## src/rtl/d_reg_pipeline_pkg.sv

```systemverilog
// d_reg_pkg: shared definitions for the d_reg_pipeline retiming/buffer chain.
//   DEF_WIDTH / DEF_DEPTH : default data width and stage count
//   stage_state_t         : per-stage occupancy state (also the stage register)
//   occ_width(depth)      : bits needed to count 0..depth valid stages
package d_reg_pkg;

  localparam int DEF_WIDTH = 8;
  localparam int DEF_DEPTH = 4;

  typedef enum logic {
    ST_EMPTY = 1'b0,
    ST_FULL  = 1'b1
  } stage_state_t;

  function automatic int occ_width(input int depth);
    return $clog2(depth + 1);
  endfunction

endpackage

```

## src/rtl/d_reg_pipeline_stage.sv

```systemverilog
// d_reg_stage: one WIDTH-bit register stage of d_reg_pipeline.
//   clk, rst  : rising-edge clock, asynchronous active-high reset
//   flush     : synchronous clear of the stage valid (data is kept)
//   up_valid  : upstream stage (or masked input) holds a beat
//   up_data   : upstream data
//   dn_acc    : downstream stage will take this stage's beat (or is empty)
//   acc       : this stage can load a new beat this cycle
//   valid_q   : stage holds a beat
//   data_q    : stage data
module d_reg_stage
  import d_reg_pkg::*;
#(
  parameter int               WIDTH      = DEF_WIDTH,
  parameter logic [WIDTH-1:0] RESET_DATA = '0
) (
  input  logic             clk,
  input  logic             rst,
  input  logic             flush,
  input  logic             up_valid,
  input  logic [WIDTH-1:0] up_data,
  input  logic             dn_acc,
  output logic             acc,
  output logic             valid_q,
  output logic [WIDTH-1:0] data_q
);

  stage_state_t state_q;

  assign valid_q = (state_q == ST_FULL);

  // An empty stage always accepts; a full one only if its beat moves on.
  assign acc = !valid_q || dn_acc;

  always_ff @(posedge clk or posedge rst) begin
    if (rst) begin
      state_q <= ST_EMPTY;
      data_q  <= RESET_DATA;
    end else if (flush) begin
      state_q <= ST_EMPTY;
    end else if (acc) begin
      state_q <= up_valid ? ST_FULL : ST_EMPTY;
      // Data only loads with a real beat so idle/X input never lands here.
      if (up_valid) begin
        data_q <= up_data;
      end
    end
  end

endmodule

```

## src/rtl/d_reg_pipeline.sv

```systemverilog
// d_reg_pipeline: DEPTH-stage valid/ready register chain with bubble
// collapsing and synchronous flush.
//   clk, rst              : rising-edge clock, asynchronous active-high reset
//   flush                 : drop every held beat at the next edge
//   in_valid/in_data      : upstream beat;  in_ready : beat accepted this cycle
//   out_valid/out_data    : last-stage beat; out_ready : downstream takes it
//   occupancy (optional)  : registered count of valid stages, present only
//                           when D_REG_PIPELINE_OCCUPANCY_EN is defined
// The ready path is combinational through all DEPTH stages by design.
module d_reg_pipeline
  import d_reg_pkg::*;
#(
  parameter int               WIDTH      = DEF_WIDTH,
  parameter int               DEPTH      = DEF_DEPTH,
  parameter logic [WIDTH-1:0] RESET_DATA = '0
) (
  input  logic             clk,
  input  logic             rst,
  input  logic             flush,
  input  logic             in_valid,
  input  logic [WIDTH-1:0] in_data,
  output logic             in_ready,
  output logic             out_valid,
  output logic [WIDTH-1:0] out_data,
  input  logic             out_ready
`ifdef D_REG_PIPELINE_OCCUPANCY_EN
  ,
  output logic [occ_width(DEPTH)-1:0] occupancy
`endif
);

`ifdef D_REG_PIPELINE_OCCUPANCY_EN
  localparam int OW = occ_width(DEPTH);
  logic [DEPTH-1:0] valid_vec;
`endif

  // Each stage keeps its handshake nets local so the accept chain is a set
  // of distinct signals rather than one vector depending on itself.
  for (genvar i = 0; i < DEPTH; i++) begin : g_stage
    logic             acc;
    logic             vq;
    logic [WIDTH-1:0] dq;
    logic             dn_acc;
    logic             uv;
    logic [WIDTH-1:0] ud;

    if (i == DEPTH - 1) begin : g_last
      assign dn_acc = out_ready;
    end else begin : g_mid
      assign dn_acc = g_stage[i+1].acc;
    end

    if (i == 0) begin : g_first
      assign uv = in_valid && !flush;
      assign ud = in_data;
    end else begin : g_chain
      assign uv = g_stage[i-1].vq;
      assign ud = g_stage[i-1].dq;
    end

    d_reg_stage #(
      .WIDTH     (WIDTH),
      .RESET_DATA(RESET_DATA)
    ) u_stage (
      .clk     (clk),
      .rst     (rst),
      .flush   (flush),
      .up_valid(uv),
      .up_data (ud),
      .dn_acc  (dn_acc),
      .acc     (acc),
      .valid_q (vq),
      .data_q  (dq)
    );

`ifdef D_REG_PIPELINE_OCCUPANCY_EN
    assign valid_vec[i] = vq;
`endif
  end

  assign in_ready  = g_stage[0].acc && !flush;
  assign out_valid = g_stage[DEPTH-1].vq;
  assign out_data  = g_stage[DEPTH-1].dq;

`ifdef D_REG_PIPELINE_OCCUPANCY_EN
  logic in_xfer;
  logic out_xfer;

  assign in_xfer  = in_valid && in_ready;
  assign out_xfer = out_valid && out_ready;

  // in_xfer is already blocked during flush, so clearing covers both terms.
  always_ff @(posedge clk or posedge rst) begin
    if (rst) begin
      occupancy <= '0;
    end else if (flush) begin
      occupancy <= '0;
    end else begin
      occupancy <= occupancy + OW'(in_xfer) - OW'(out_xfer);
    end
  end

  a_occ_matches_valids : assert property (
    @(posedge clk) disable iff (rst) occupancy == OW'($countones(valid_vec))
  );
`else
  // Occupancy tracking not built.
`endif

endmodule

```

## config.mk

```make
export PLATFORM = asap7
export DESIGN_NAME = d_reg_pipeline
export DESIGN_NICKNAME = d
export VERILOG_FILES = /design/src/rtl/d_reg_pipeline_pkg.sv /design/src/rtl/d_reg_pipeline_stage.sv /design/src/rtl/d_reg_pipeline.sv
export SDC_FILE = /design/constraint.sdc
export NUM_CORES = 1
export LEC_CHECK = 0
export ABC_AREA = 1
export ABC_CLOCK_PERIOD_IN_PS = 330
export BUFFER_PORTS_ARGS = -buffer_cell BUFx4_ASAP7_75t_R
export CORE_MARGIN = 1
export CORE_UTILIZATION = 51
export CORNER = BC
export DETAILED_ROUTE_END_ITERATION = 6
export PLACE_DENSITY = 0.72
export SYNTH_ARGS = -nofsm -noshare
export SYNTH_HDL_FRONTEND = slang
export SYNTH_HIERARCHICAL = 1
export SYNTH_MINIMUM_KEEP_SIZE = 0
export SYNTH_SLANG_ARGS = --single-unit
```

## constraint.sdc

```tcl
# times in ps, capacitances in fF
create_clock -name clk -period 330 [get_ports clk]
set_input_delay 49.5 -clock clk [delete_from_list [all_inputs] [get_ports clk]]
set_output_delay 49.5 -clock clk [all_outputs]
set_load 2 [all_outputs]
```

## asap7_excerpts/config.mk

```make
# From asap7/config.mk (excerpt)
# The design's config.mk overrides what is set with ?=.
export DONT_USE_CELLS          = *x1p*_ASAP7* *xp*_ASAP7*
export DONT_USE_CELLS          += SDF* ICG*
export MIN_ROUTING_LAYER       ?= M2
export MIN_CLK_ROUTING_LAYER   ?= M4
export MAX_ROUTING_LAYER       ?= M7
```

## asap7_excerpts/tech.lef

```lef
# From asap7/lef/asap7_tech_1x_201209.lef (excerpt)
LAYER M1
  TYPE ROUTING ;
  DIRECTION VERTICAL ;
  PITCH 0.036 ;
  WIDTH 0.018 ;
END M1
LAYER M2
  TYPE ROUTING ;
  DIRECTION HORIZONTAL ;
  WIDTH 0.018 ;
  PITCH 0.045 0.036 ;
END M2
LAYER M3
  TYPE ROUTING ;
  DIRECTION VERTICAL ;
  PITCH 0.036 ;
  WIDTH 0.018 ;
END M3
LAYER M4
  TYPE ROUTING ;
  DIRECTION HORIZONTAL ;
  PITCH 0.048 ;
  WIDTH 0.024 ;
END M4
LAYER M5
  TYPE ROUTING ;
  DIRECTION VERTICAL ;
  PITCH 0.048 ;
  WIDTH 0.024 ;
END M5
LAYER M6
  TYPE ROUTING ;
  DIRECTION HORIZONTAL ;
  PITCH 0.064 ;
  WIDTH 0.032 ;
END M6
LAYER M7
  TYPE ROUTING ;
  DIRECTION VERTICAL ;
  PITCH 0.064 ;
  WIDTH 0.032 ;
  TYPE ROUTING ;
  DIRECTION VERTICAL ;
END M7
# From asap7/lef/asap7sc7p5t_28_R_1x_220121a.lef (excerpt)
SITE asap7sc7p5t
  CLASS CORE ;
  SIZE 0.054 BY 0.270 ;
END asap7sc7p5t
```

## asap7_excerpts/setRC.tcl

```tcl
# From asap7/setRC.tcl (excerpt)
# kohm/um and fF/um, for estimates until the routed wires are extracted.
set_layer_rc -layer M2 -resistance 4.62311E-02 -capacitance 1.84542E-01
set_layer_rc -layer M3 -resistance 3.63251E-02 -capacitance 1.53955E-01
set_layer_rc -layer M4 -resistance 2.03083E-02 -capacitance 1.89434E-01
set_layer_rc -layer M5 -resistance 1.93005E-02 -capacitance 1.71593E-01
set_layer_rc -layer M6 -resistance 1.18619E-02 -capacitance 1.76146E-01
set_layer_rc -layer M7 -resistance 1.25311E-02 -capacitance 1.47030E-01
set_wire_rc -signal -resistance 3.23151E-02 -capacitance 1.73323E-01
set_wire_rc -clock -resistance 5.13971E-02 -capacitance 1.44549E-01
```

## asap7_excerpts/cells.lib

```liberty
/* Parts of the Liberty data used for synthesis and timing (excerpt, values as in the source). It
   holds, for a selection of cell families, the type with the most instances after synthesis. Some
   cells of the worst setup path after layout are included. Some of that path's arcs have their
   delay table, in full. The other tables are samples, cut to their first index points. All files
   have the units and conditions of the first. Everything else is left out. */
/* asap7/lib/NLDM/asap7sc7p5t_AO_RVT_FF_nldm_211120.lib.gz */
library (asap7sc7p5t_AO_RVT_FF_nldm_211120) {
  delay_model : table_lookup;
  capacitive_load_unit (1,ff);
  leakage_power_unit : "1pW";
  time_unit : "1ps";
  voltage_unit : "1V";
  input_threshold_pct_fall : 50;
  input_threshold_pct_rise : 50;
  nom_temperature : 0;
  nom_voltage : 0.77;
  output_threshold_pct_fall : 50;
  output_threshold_pct_rise : 50;
  slew_lower_threshold_pct_fall : 10;
  slew_lower_threshold_pct_rise : 10;
  slew_upper_threshold_pct_fall : 90;
  slew_upper_threshold_pct_rise : 90;
  operating_conditions (PVT_0P77V_0C) {
    process : 1;
    temperature : 0;
    voltage : 0.77;
  }
  cell (AOI21x1_ASAP7_75t_R) {
    area : 0.11664;
    leakage_power () {
      value : 80.7926;
    }
    pin (Y) {
      direction : output;
      function : "(!A1 * !B) + (!A2 * !B)";
    }
    pin (A1) {
      direction : input;
      capacitance : 1.23979;
      rise_capacitance : 1.22328;
      fall_capacitance : 1.23979;
    }
    pin (A2) {
      direction : input;
      capacitance : 1.08977;
      rise_capacitance : 1.08884;
      fall_capacitance : 1.08977;
    }
    pin (B) {
      direction : input;
      capacitance : 1.24162;
      rise_capacitance : 1.24162;
      fall_capacitance : 1.23913;
    }
  }
}
/* asap7/lib/NLDM/asap7sc7p5t_INVBUF_RVT_FF_nldm_220122.lib.gz */
library (asap7sc7p5t_INVBUF_RVT_FF_nldm_211120) {
  lu_table_template (delay_template_7x7_x1) {
    variable_1 : input_net_transition;
    variable_2 : total_output_net_capacitance;
  }
  cell (BUFx4_ASAP7_75t_R) {
    area : 0.10206;
    pin (Y) {
      direction : output;
      function : "A";
      timing () {
        related_pin : "A";
        timing_sense : positive_unate;
        timing_type : combinational;
        cell_rise (delay_template_7x7_x1) {
          index_1 ("5, 10, 20, 40, 80, 160, 320");
          index_2 ("2.88, 5.76, 11.52, 23.04, 46.08, 92.16, 184.32");
          values ( \
            "17.9418, 20.6091, 25.1072, 33.219, 48.7811, 79.6383, 141.174", \
            "19.4929, 22.2241, 26.7628, 34.855, 50.4022, 81.2992, 142.764", \
            "22.6094, 25.2545, 29.7397, 37.8495, 53.421, 84.278, 145.832", \
            "27.7883, 30.476, 35.002, 43.107, 58.6292, 89.4103, 150.934", \
            "34.7753, 37.6131, 42.2646, 50.5174, 65.9695, 96.7845, 158.318", \
            "43.6238, 46.7362, 51.6279, 59.911, 75.4447, 106.239, 167.872", \
            "54.4614, 57.9455, 63.2893, 71.9323, 87.4687, 118.128, 179.494" \
          );
        }
      }
    }
    pin (A) {
      direction : input;
      capacitance : 0.581966;
      rise_capacitance : 0.581966;
      fall_capacitance : 0.581489;
    }
  }
  cell (INVx2_ASAP7_75t_R) {
    area : 0.05832;
    leakage_power () {
      value : 65.2324;
    }
    pin (Y) {
      direction : output;
      function : "!A";
    }
    pin (A) {
      direction : input;
      capacitance : 1.32045;
      rise_capacitance : 1.31949;
      fall_capacitance : 1.32045;
    }
  }
  cell (INVx8_ASAP7_75t_R) {
    area : 0.1458;
    pin (Y) {
      direction : output;
      function : "!A";
      timing () {
        related_pin : "A";
        timing_sense : negative_unate;
        timing_type : combinational;
        cell_rise (delay_template_7x7_x1) {
          index_1 ("5, 10, 20, 40, 80, 160, 320");
          index_2 ("5.76, 11.52, 23.04, 46.08, 92.16, 184.32, 368.64");
          values ( \
            "5.28048, 7.30787, 11.3043, 19.2407, 35.0625, 66.6967, 129.996", \
            "6.68606, 8.97572, 12.9183, 20.9408, 36.749, 68.373, 131.627", \
            "8.6711, 11.6708, 16.4188, 24.4003, 40.1267, 71.7103, 134.922", \
            "11.428, 15.3896, 21.6578, 31.1134, 47.2568, 78.7504, 142.284", \
            "15.2648, 20.6938, 28.9572, 41.5859, 60.7764, 92.5831, 155.666", \
            "20.8922, 27.9583, 39.0621, 55.9863, 81.3736, 119.553, 183.224", \
            "29.3425, 38.6881, 53.3725, 75.8073, 109.883, 160.739, 237.3" \
          );
        }
      }
    }
    pin (A) {
      direction : input;
      capacitance : 5.12139;
      rise_capacitance : 5.12139;
      fall_capacitance : 5.11801;
    }
  }
}
/* asap7/lib/NLDM/asap7sc7p5t_SIMPLE_RVT_FF_nldm_211120.lib.gz */
library (asap7sc7p5t_SIMPLE_RVT_FF_nldm_250407) {
  lu_table_template (delay_template_7x7) {
    variable_1 : input_net_transition;
    variable_2 : total_output_net_capacitance;
  }
  power_lut_template (power_template_7x7) {
    variable_1 : input_transition_time;
    variable_2 : total_output_net_capacitance;
  }
  cell (NOR2x2_ASAP7_75t_R) {
    area : 0.1458;
    cell_leakage_power : 91.7483;
    leakage_power () {
      value : 91.7483;
    }
    pin (Y) {
      direction : output;
      function : "(!A * !B)";
      timing () {
        related_pin : "A";
        timing_sense : negative_unate;
        timing_type : combinational;
        cell_fall (delay_template_7x7) {
          index_1 ("5, 10, 20, 40, 80, 160, 320");
          index_2 ("1.44, 2.88, 5.76, 11.52, 23.04, 46.08, 92.16");
          values ( \
            "6.93264, 8.73211, 12.1946, 18.9811, 32.4361, 59.2911, 112.931", \
            "8.44666, 10.2645, 13.7471, 20.5541, 34.041, 60.8854, 114.546", \
            "10.7156, 13.02, 16.8879, 23.7455, 37.2477, 64.1424, 117.774", \
            "13.7775, 16.8085, 21.8272, 29.9906, 43.7167, 70.5953, 124.258", \
            "17.9366, 21.8517, 28.4557, 39.1611, 55.9979, 83.5882, 137.283", \
            "23.6692, 28.6913, 37.2894, 51.4539, 73.5418, 107.884, 163.325", \
            "31.7071, 38.2692, 49.5177, 67.7089, 96.9505, 142.348, 211.687" \
          );
        }
      }
      internal_power () {
        related_pin : "B";
        rise_power (power_template_7x7) {
          index_1 ("5, 10, 20");
          index_2 ("1.44, 2.88, 5.76");
          values ( \
            "1.17646, 1.20256, 1.22251", \
            "1.14723, 1.17222, 1.19728", \
            "1.1433, 1.15147, 1.17265" \
          );
        }
      }
    }
    pin (A) {
      direction : input;
      capacitance : 2.10831;
      rise_capacitance : 2.03878;
      fall_capacitance : 2.10831;
    }
    pin (B) {
      direction : input;
      capacitance : 2.22658;
      rise_capacitance : 2.22658;
      fall_capacitance : 2.22236;
    }
  }
}
/* asap7/lib/NLDM/asap7sc7p5t_SEQ_RVT_FF_nldm_220123.lib */
library (asap7sc7p5t_SEQ_RVT_FF_nldm_220123) {
  power_lut_template (passive_power_template_7x1) {
    variable_1 : input_transition_time;
  }
  cell (DFFASRHQNx1_ASAP7_75t_R) {
    area : 0.37908;
    leakage_power () {
      value : 190.671;
    }
    pin (QN) {
      direction : output;
      function : "IQN";
    }
    pin (CLK) {
      direction : input;
      capacitance : 0.503152;
      rise_capacitance : 0.503152;
      fall_capacitance : 0.502958;
      internal_power () {
        when : "(!D * !RESETN * !SETN * !QN)";
        rise_power (passive_power_template_7x1) {
          index_1 ("5, 10");
          values ( \
            "0.3345, 0.32966" \
          );
        }
      }
    }
    pin (D) {
      direction : input;
      capacitance : 0.623429;
      rise_capacitance : 0.623429;
      fall_capacitance : 0.620511;
    }
    pin (RESETN) {
      direction : input;
      capacitance : 0.802909;
      rise_capacitance : 0.802909;
      fall_capacitance : 0.800303;
    }
    pin (SETN) {
      direction : input;
      capacitance : 1.16446;
      rise_capacitance : 1.16211;
      fall_capacitance : 1.16446;
    }
    ff (IQN,IQNN) {
      clear : "!SETN";
      clocked_on : "CLK";
      next_state : "!D";
      preset : "!RESETN";
    }
  }
}
```

[Use of the excerpt's cells after synthesis]
Instances and area
  NOR2x2: count 42, area 6.124 sq um
  INVx2: count 38, area 2.216 sq um
  DFFASRHQNx1: count 36, area 13.647 sq um
  AOI21x1: count 32, area 3.732 sq um
  INVx8: count 4, area 0.583 sq um
  other types (5): count 56, area 6.823 sq um
  all cells: count 208, area 33.126 sq um

[Slew, load and delay along the final worst setup path]
Loads are pin plus wire capacitance. Wire resistance can move a delay away from a plain table lookup.
Start of the path
  path type: register to output
  clock arrival at the launching flip-flop: 38.1 ps
Arc by arc
  DFFASRHQNx1: arc CLK to QN, edge in and out rise to rise, input wire delay 0.0 ps, input transition 25.5 ps, load capacitance 2.84 fF, arc delay 51.4 ps, arrival at the output 89.5 ps
  NOR2x2: arc A to Y, edge in and out rise to fall, input wire delay 0.2 ps, input transition 27.4 ps, load capacitance 5.95 fF, arc delay 18.8 ps, arrival at the output 108.5 ps
  INVx8: arc A to Y, edge in and out fall to rise, input wire delay 0.5 ps, input transition 23.1 ps, load capacitance 12.26 fF, arc delay 11.9 ps, arrival at the output 120.9 ps
  NOR2x2: arc B to Y, edge in and out rise to fall, input wire delay 1.3 ps, input transition 16.9 ps, load capacitance 5.91 fF, arc delay 14.8 ps, arrival at the output 137.0 ps
  INVx8: arc A to Y, edge in and out fall to rise, input wire delay 0.5 ps, input transition 23.2 ps, load capacitance 11.56 fF, arc delay 11.7 ps, arrival at the output 149.2 ps
  NOR2x2: arc B to Y, edge in and out rise to fall, input wire delay 0.9 ps, input transition 15.9 ps, load capacitance 5.94 fF, arc delay 14.6 ps, arrival at the output 164.7 ps
  INVx8: arc A to Y, edge in and out fall to rise, input wire delay 0.3 ps, input transition 23.1 ps, load capacitance 11.73 fF, arc delay 12.0 ps, arrival at the output 177.0 ps
  NOR2x2: arc B to Y, edge in and out rise to fall, input wire delay 0.6 ps, input transition 15.8 ps, load capacitance 17.58 fF, arc delay 26.3 ps, arrival at the output 203.8 ps
  INVx8: arc A to Y, edge in and out fall to rise, input wire delay 4.0 ps, input transition 55.6 ps, load capacitance 10.94 fF, arc delay 16.6 ps, arrival at the output 224.5 ps
  INVx2: arc A to Y, edge in and out rise to fall, input wire delay 1.2 ps, input transition 22.2 ps, load capacitance 2.54 fF, arc delay 9.3 ps, arrival at the output 235.0 ps
  NOR2x2: arc B to Y, edge in and out fall to rise, input wire delay 0.3 ps, input transition 11.9 ps, load capacitance 0.72 fF, arc delay 6.7 ps, arrival at the output 241.9 ps
  BUFx4: arc A to Y, edge in and out rise to rise, input wire delay 0.1 ps, input transition 9.6 ps, load capacitance 2.15 fF, arc delay 18.6 ps, arrival at the output 260.6 ps
End of the path
  data arrival time: 260.8 ps
  data required time: 280.5 ps
  slack: 19.7 ps

==> run_results.csv <==
group,metric,value,unit
sta,setup_ws,19.67,ps
routing,drt-initial-drc-count,28,
pwr,p_leak,18.84,nW
worst_setup_path,r2r_start,"g_stage[3].u_stage/valid_q",
die,die_h,10.06,um
synthesis,syn_area,33.13,um2
placed_design,place_worst_setup_slack,51.85,ps
clock_tree,postCtsSetupBuffers,0,
layout,final_nets,285,
layout,area_growth,19.15,%
sta,relSlewSlack,81.39,%
sta,worst_slew_pin_slew,59.55,ps
sta,fmax,3222,MHz
clock_tree,cts_made_buffers,5,
clock_tree,cts.sinks,36,
placed_design,io_buffers,22,
routing,finalWirelength,384,um
clock_tree,clockBufferDepth,2,
sta,slew_violations,0,
clock_tree,cts.reportedPaths.clkPinSlew,26,ps
layout,drive_gt1_share,45.79,%
placed_design,dp_hpwl,352.8,um
sta,finalCritPeriodShare,94.04,%
synthesis,yosys.area.top_type,"DFFASRHQNx1",
pwr,peakVddDrop,2.642,mV
routing,wl_per_cell,1.160,um
synthesis,synth_cell_type_count,10,
synthesis,synth_seq_cells,36,
worst_setup_path,critPathKind,"flip-flop to output port",
routing,via_per_inst,5.133,
worst_setup_path,crit_required,281,ps
worst_setup_path,r2r_end,"g_stage[0].u_stage/data_q[7]",
synthesis,syn_area_per_cell,0.1593,um2
pwr,p_per_area,12590,mW/mm2
die,start_util,52.94,%
die,die_area,101.2,um2
sta,fin_crit,310.3,ps
layout,finalNonFillerCells,331,
min_path,hp-class,"primary input to async pin",
sta,finalSetupViolations,0,
worst_setup_path,cp.arrival,261,ps
synthesis,synthTopCellsByArea,"DFFASRHQNx1 41%, NOR2x2 18%, NOR3x1 15%",
routing,wl_m3,226,um
die,rows,29,
die,die_w,10.06,um
clock_tree,root_buffer,"BUFx2",
clock_tree,hold_buffers,0,
clock_tree,clkLatencyLatePin,38,ps
sta,finClkSkew,3.918,ps
clock_tree,h-tree-depth,2,
run,maxCapViolations,0,
status,status,"complete, no violations",
worst_setup_path,rr_worst_depth,10,
routing,dr.pass1.iters,2,
clock_tree,cts_tree,"built",
sta,hold_viol,0,
synthesis,netlist_instances,208,
layout,antenna_cells,0,
worst_setup_path,end_kind,"output port",
die,io_pins,23,
sta,whs,25.89,ps
layout,fill_cells,338,
routing,drc_errors,0,
synthesis,synth_top_area_share,41.20,%
clock_tree,ctsResizeCount,0,
placed_design,place_inst,323,
routing,ant_nets,0,
sta,timing.setup.tns,0,ps
grt,grt_pass1_wl,711,um
synthesis,seq_area_frac_synth,41.20,%
synthesis,synth_warnings,36,
sta,rsz0062_at_grt,"false",
worst_setup_path,r2r_slack,109,ps
grt,grt_overflow,0,
routing,dr_wl_m4,30,um
grt,grt_pass1_vias,1772,
placed_design,place_congestion,0.5068,
routing,vias,1699,
worst_setup_path,crit_fanout,10,
die,core_area,62.58,um2
worst_setup_path,crit_path_start_kind,"flip-flop",
grt,grt_max_degree,12,
grt,grt_use_total,5.415,%
routing,wl_m2,118,um
stage by stage:
stage,util [%],total power (W),area [um2]
final,63.07,0.0004969,39.47
after global routing,63.07,0.0005133,39.47
after CTS,63.07,0.0005014,39.47
after detailed placement,61.88,0.0004036,38.72
after global placement,61.88,0.0004018,38.72
after floorplan,-,0.0003666,34.53
report_power, final:
group / switching, W / internal (W)
combinational: 0.000104 / 0.0000764
sequential: 0.0000194 / 0.000197
clock: 0.0000545 / 0.0000463
total: 0.000178 / 0.000319
cell type report:
type	count	area (um2)	share of cell area [%]
repair buffers	25	2.508	6.354
well taps	58	1.691	4.285
flip-flops and latches	36	13.65	34.58
clock inverters	1	0.07290	0.1847
multi-input cells	114	15.98	40.49
tie cells	36	1.575	3.990
inverters	54	3.324	8.423
clock buffers	7	0.6707	1.699
worst max-delay path by stage:
stage | from | endpoint | slack, ps | cells past startpoint
2_1_floorplan | g_stage[3].u_stage/valid_q | in_ready | 39 | 10
6_report | g_stage[3].u_stage/valid_q | in_ready | 20 | 11
5_1_grt | g_stage[3].u_stage/valid_q | in_ready | 9 | 11
4_1_cts | g_stage[3].u_stage/valid_q | in_ready | 19 | 11
3_3_place_gp | out_ready | in_ready | 53 | 12
3_5_place_dp | out_ready | in_ready | 52 | 12
state kept, by name, indices dropped and copies added, names as in the netlist:
| name | count |
|---|---|
| g_stage.u_stage/data_q | 32 |
| g_stage.u_stage/valid_q | 4 |
Yosys cell counts (all sizes together):
master / number
AOI21: 32
INV: 54
NAND2: 4
TIEHI: 4
NOR3: 32
OA21: 4
DFFASRHQN: 36
NOR2: 42
critical path: stages (launching register included):
cell	delay [ps]
DFFASRHQNx1	51
NOR2x2	19
INVx8	12
NOR2x2	15
INVx8	12
NOR2x2	15
INVx8	12
NOR2x2	26
INVx8	17
INVx2	9
NOR2x2	7
BUFx4	19
logic make-up after synthesis:
| group | synth area share [%] |
|---|---|
| other cells | 0.5282 |
| buf+inv | 10.04 |
| flops | 41.20 |
| compound gates | 12.50 |
| simple gates | 35.74 |
placed cells by master, fill, tap and decap left out, types with 6 or more instances in the layout:
cell / instances
BUFx2: 6
INVx1: 12
NOR2x2: 42
TIEHIx1: 36
BUFx4: 22
INVx2: 38
AOI21x1: 32
DFFASRHQNx1: 36
NOR3x1: 32
routing by layer:
| layer | part of all wire (%) | vias to the layer above | GRT usage [%] |
|---|---|---|---|
| M1 | - | 725 | - |
| M2 | 31 | 925 | 8.805 |
| M3 | 59 | 41 | 13.17 |
| M4 | 7.8 | 8 | 2.636 |
| M5 | 2.1 | 0 | 1.437 |
| M6 | 0 | 0 | 0 |
| M7 | 0 | - | 0 |
(Power assumes the default switching activity.)
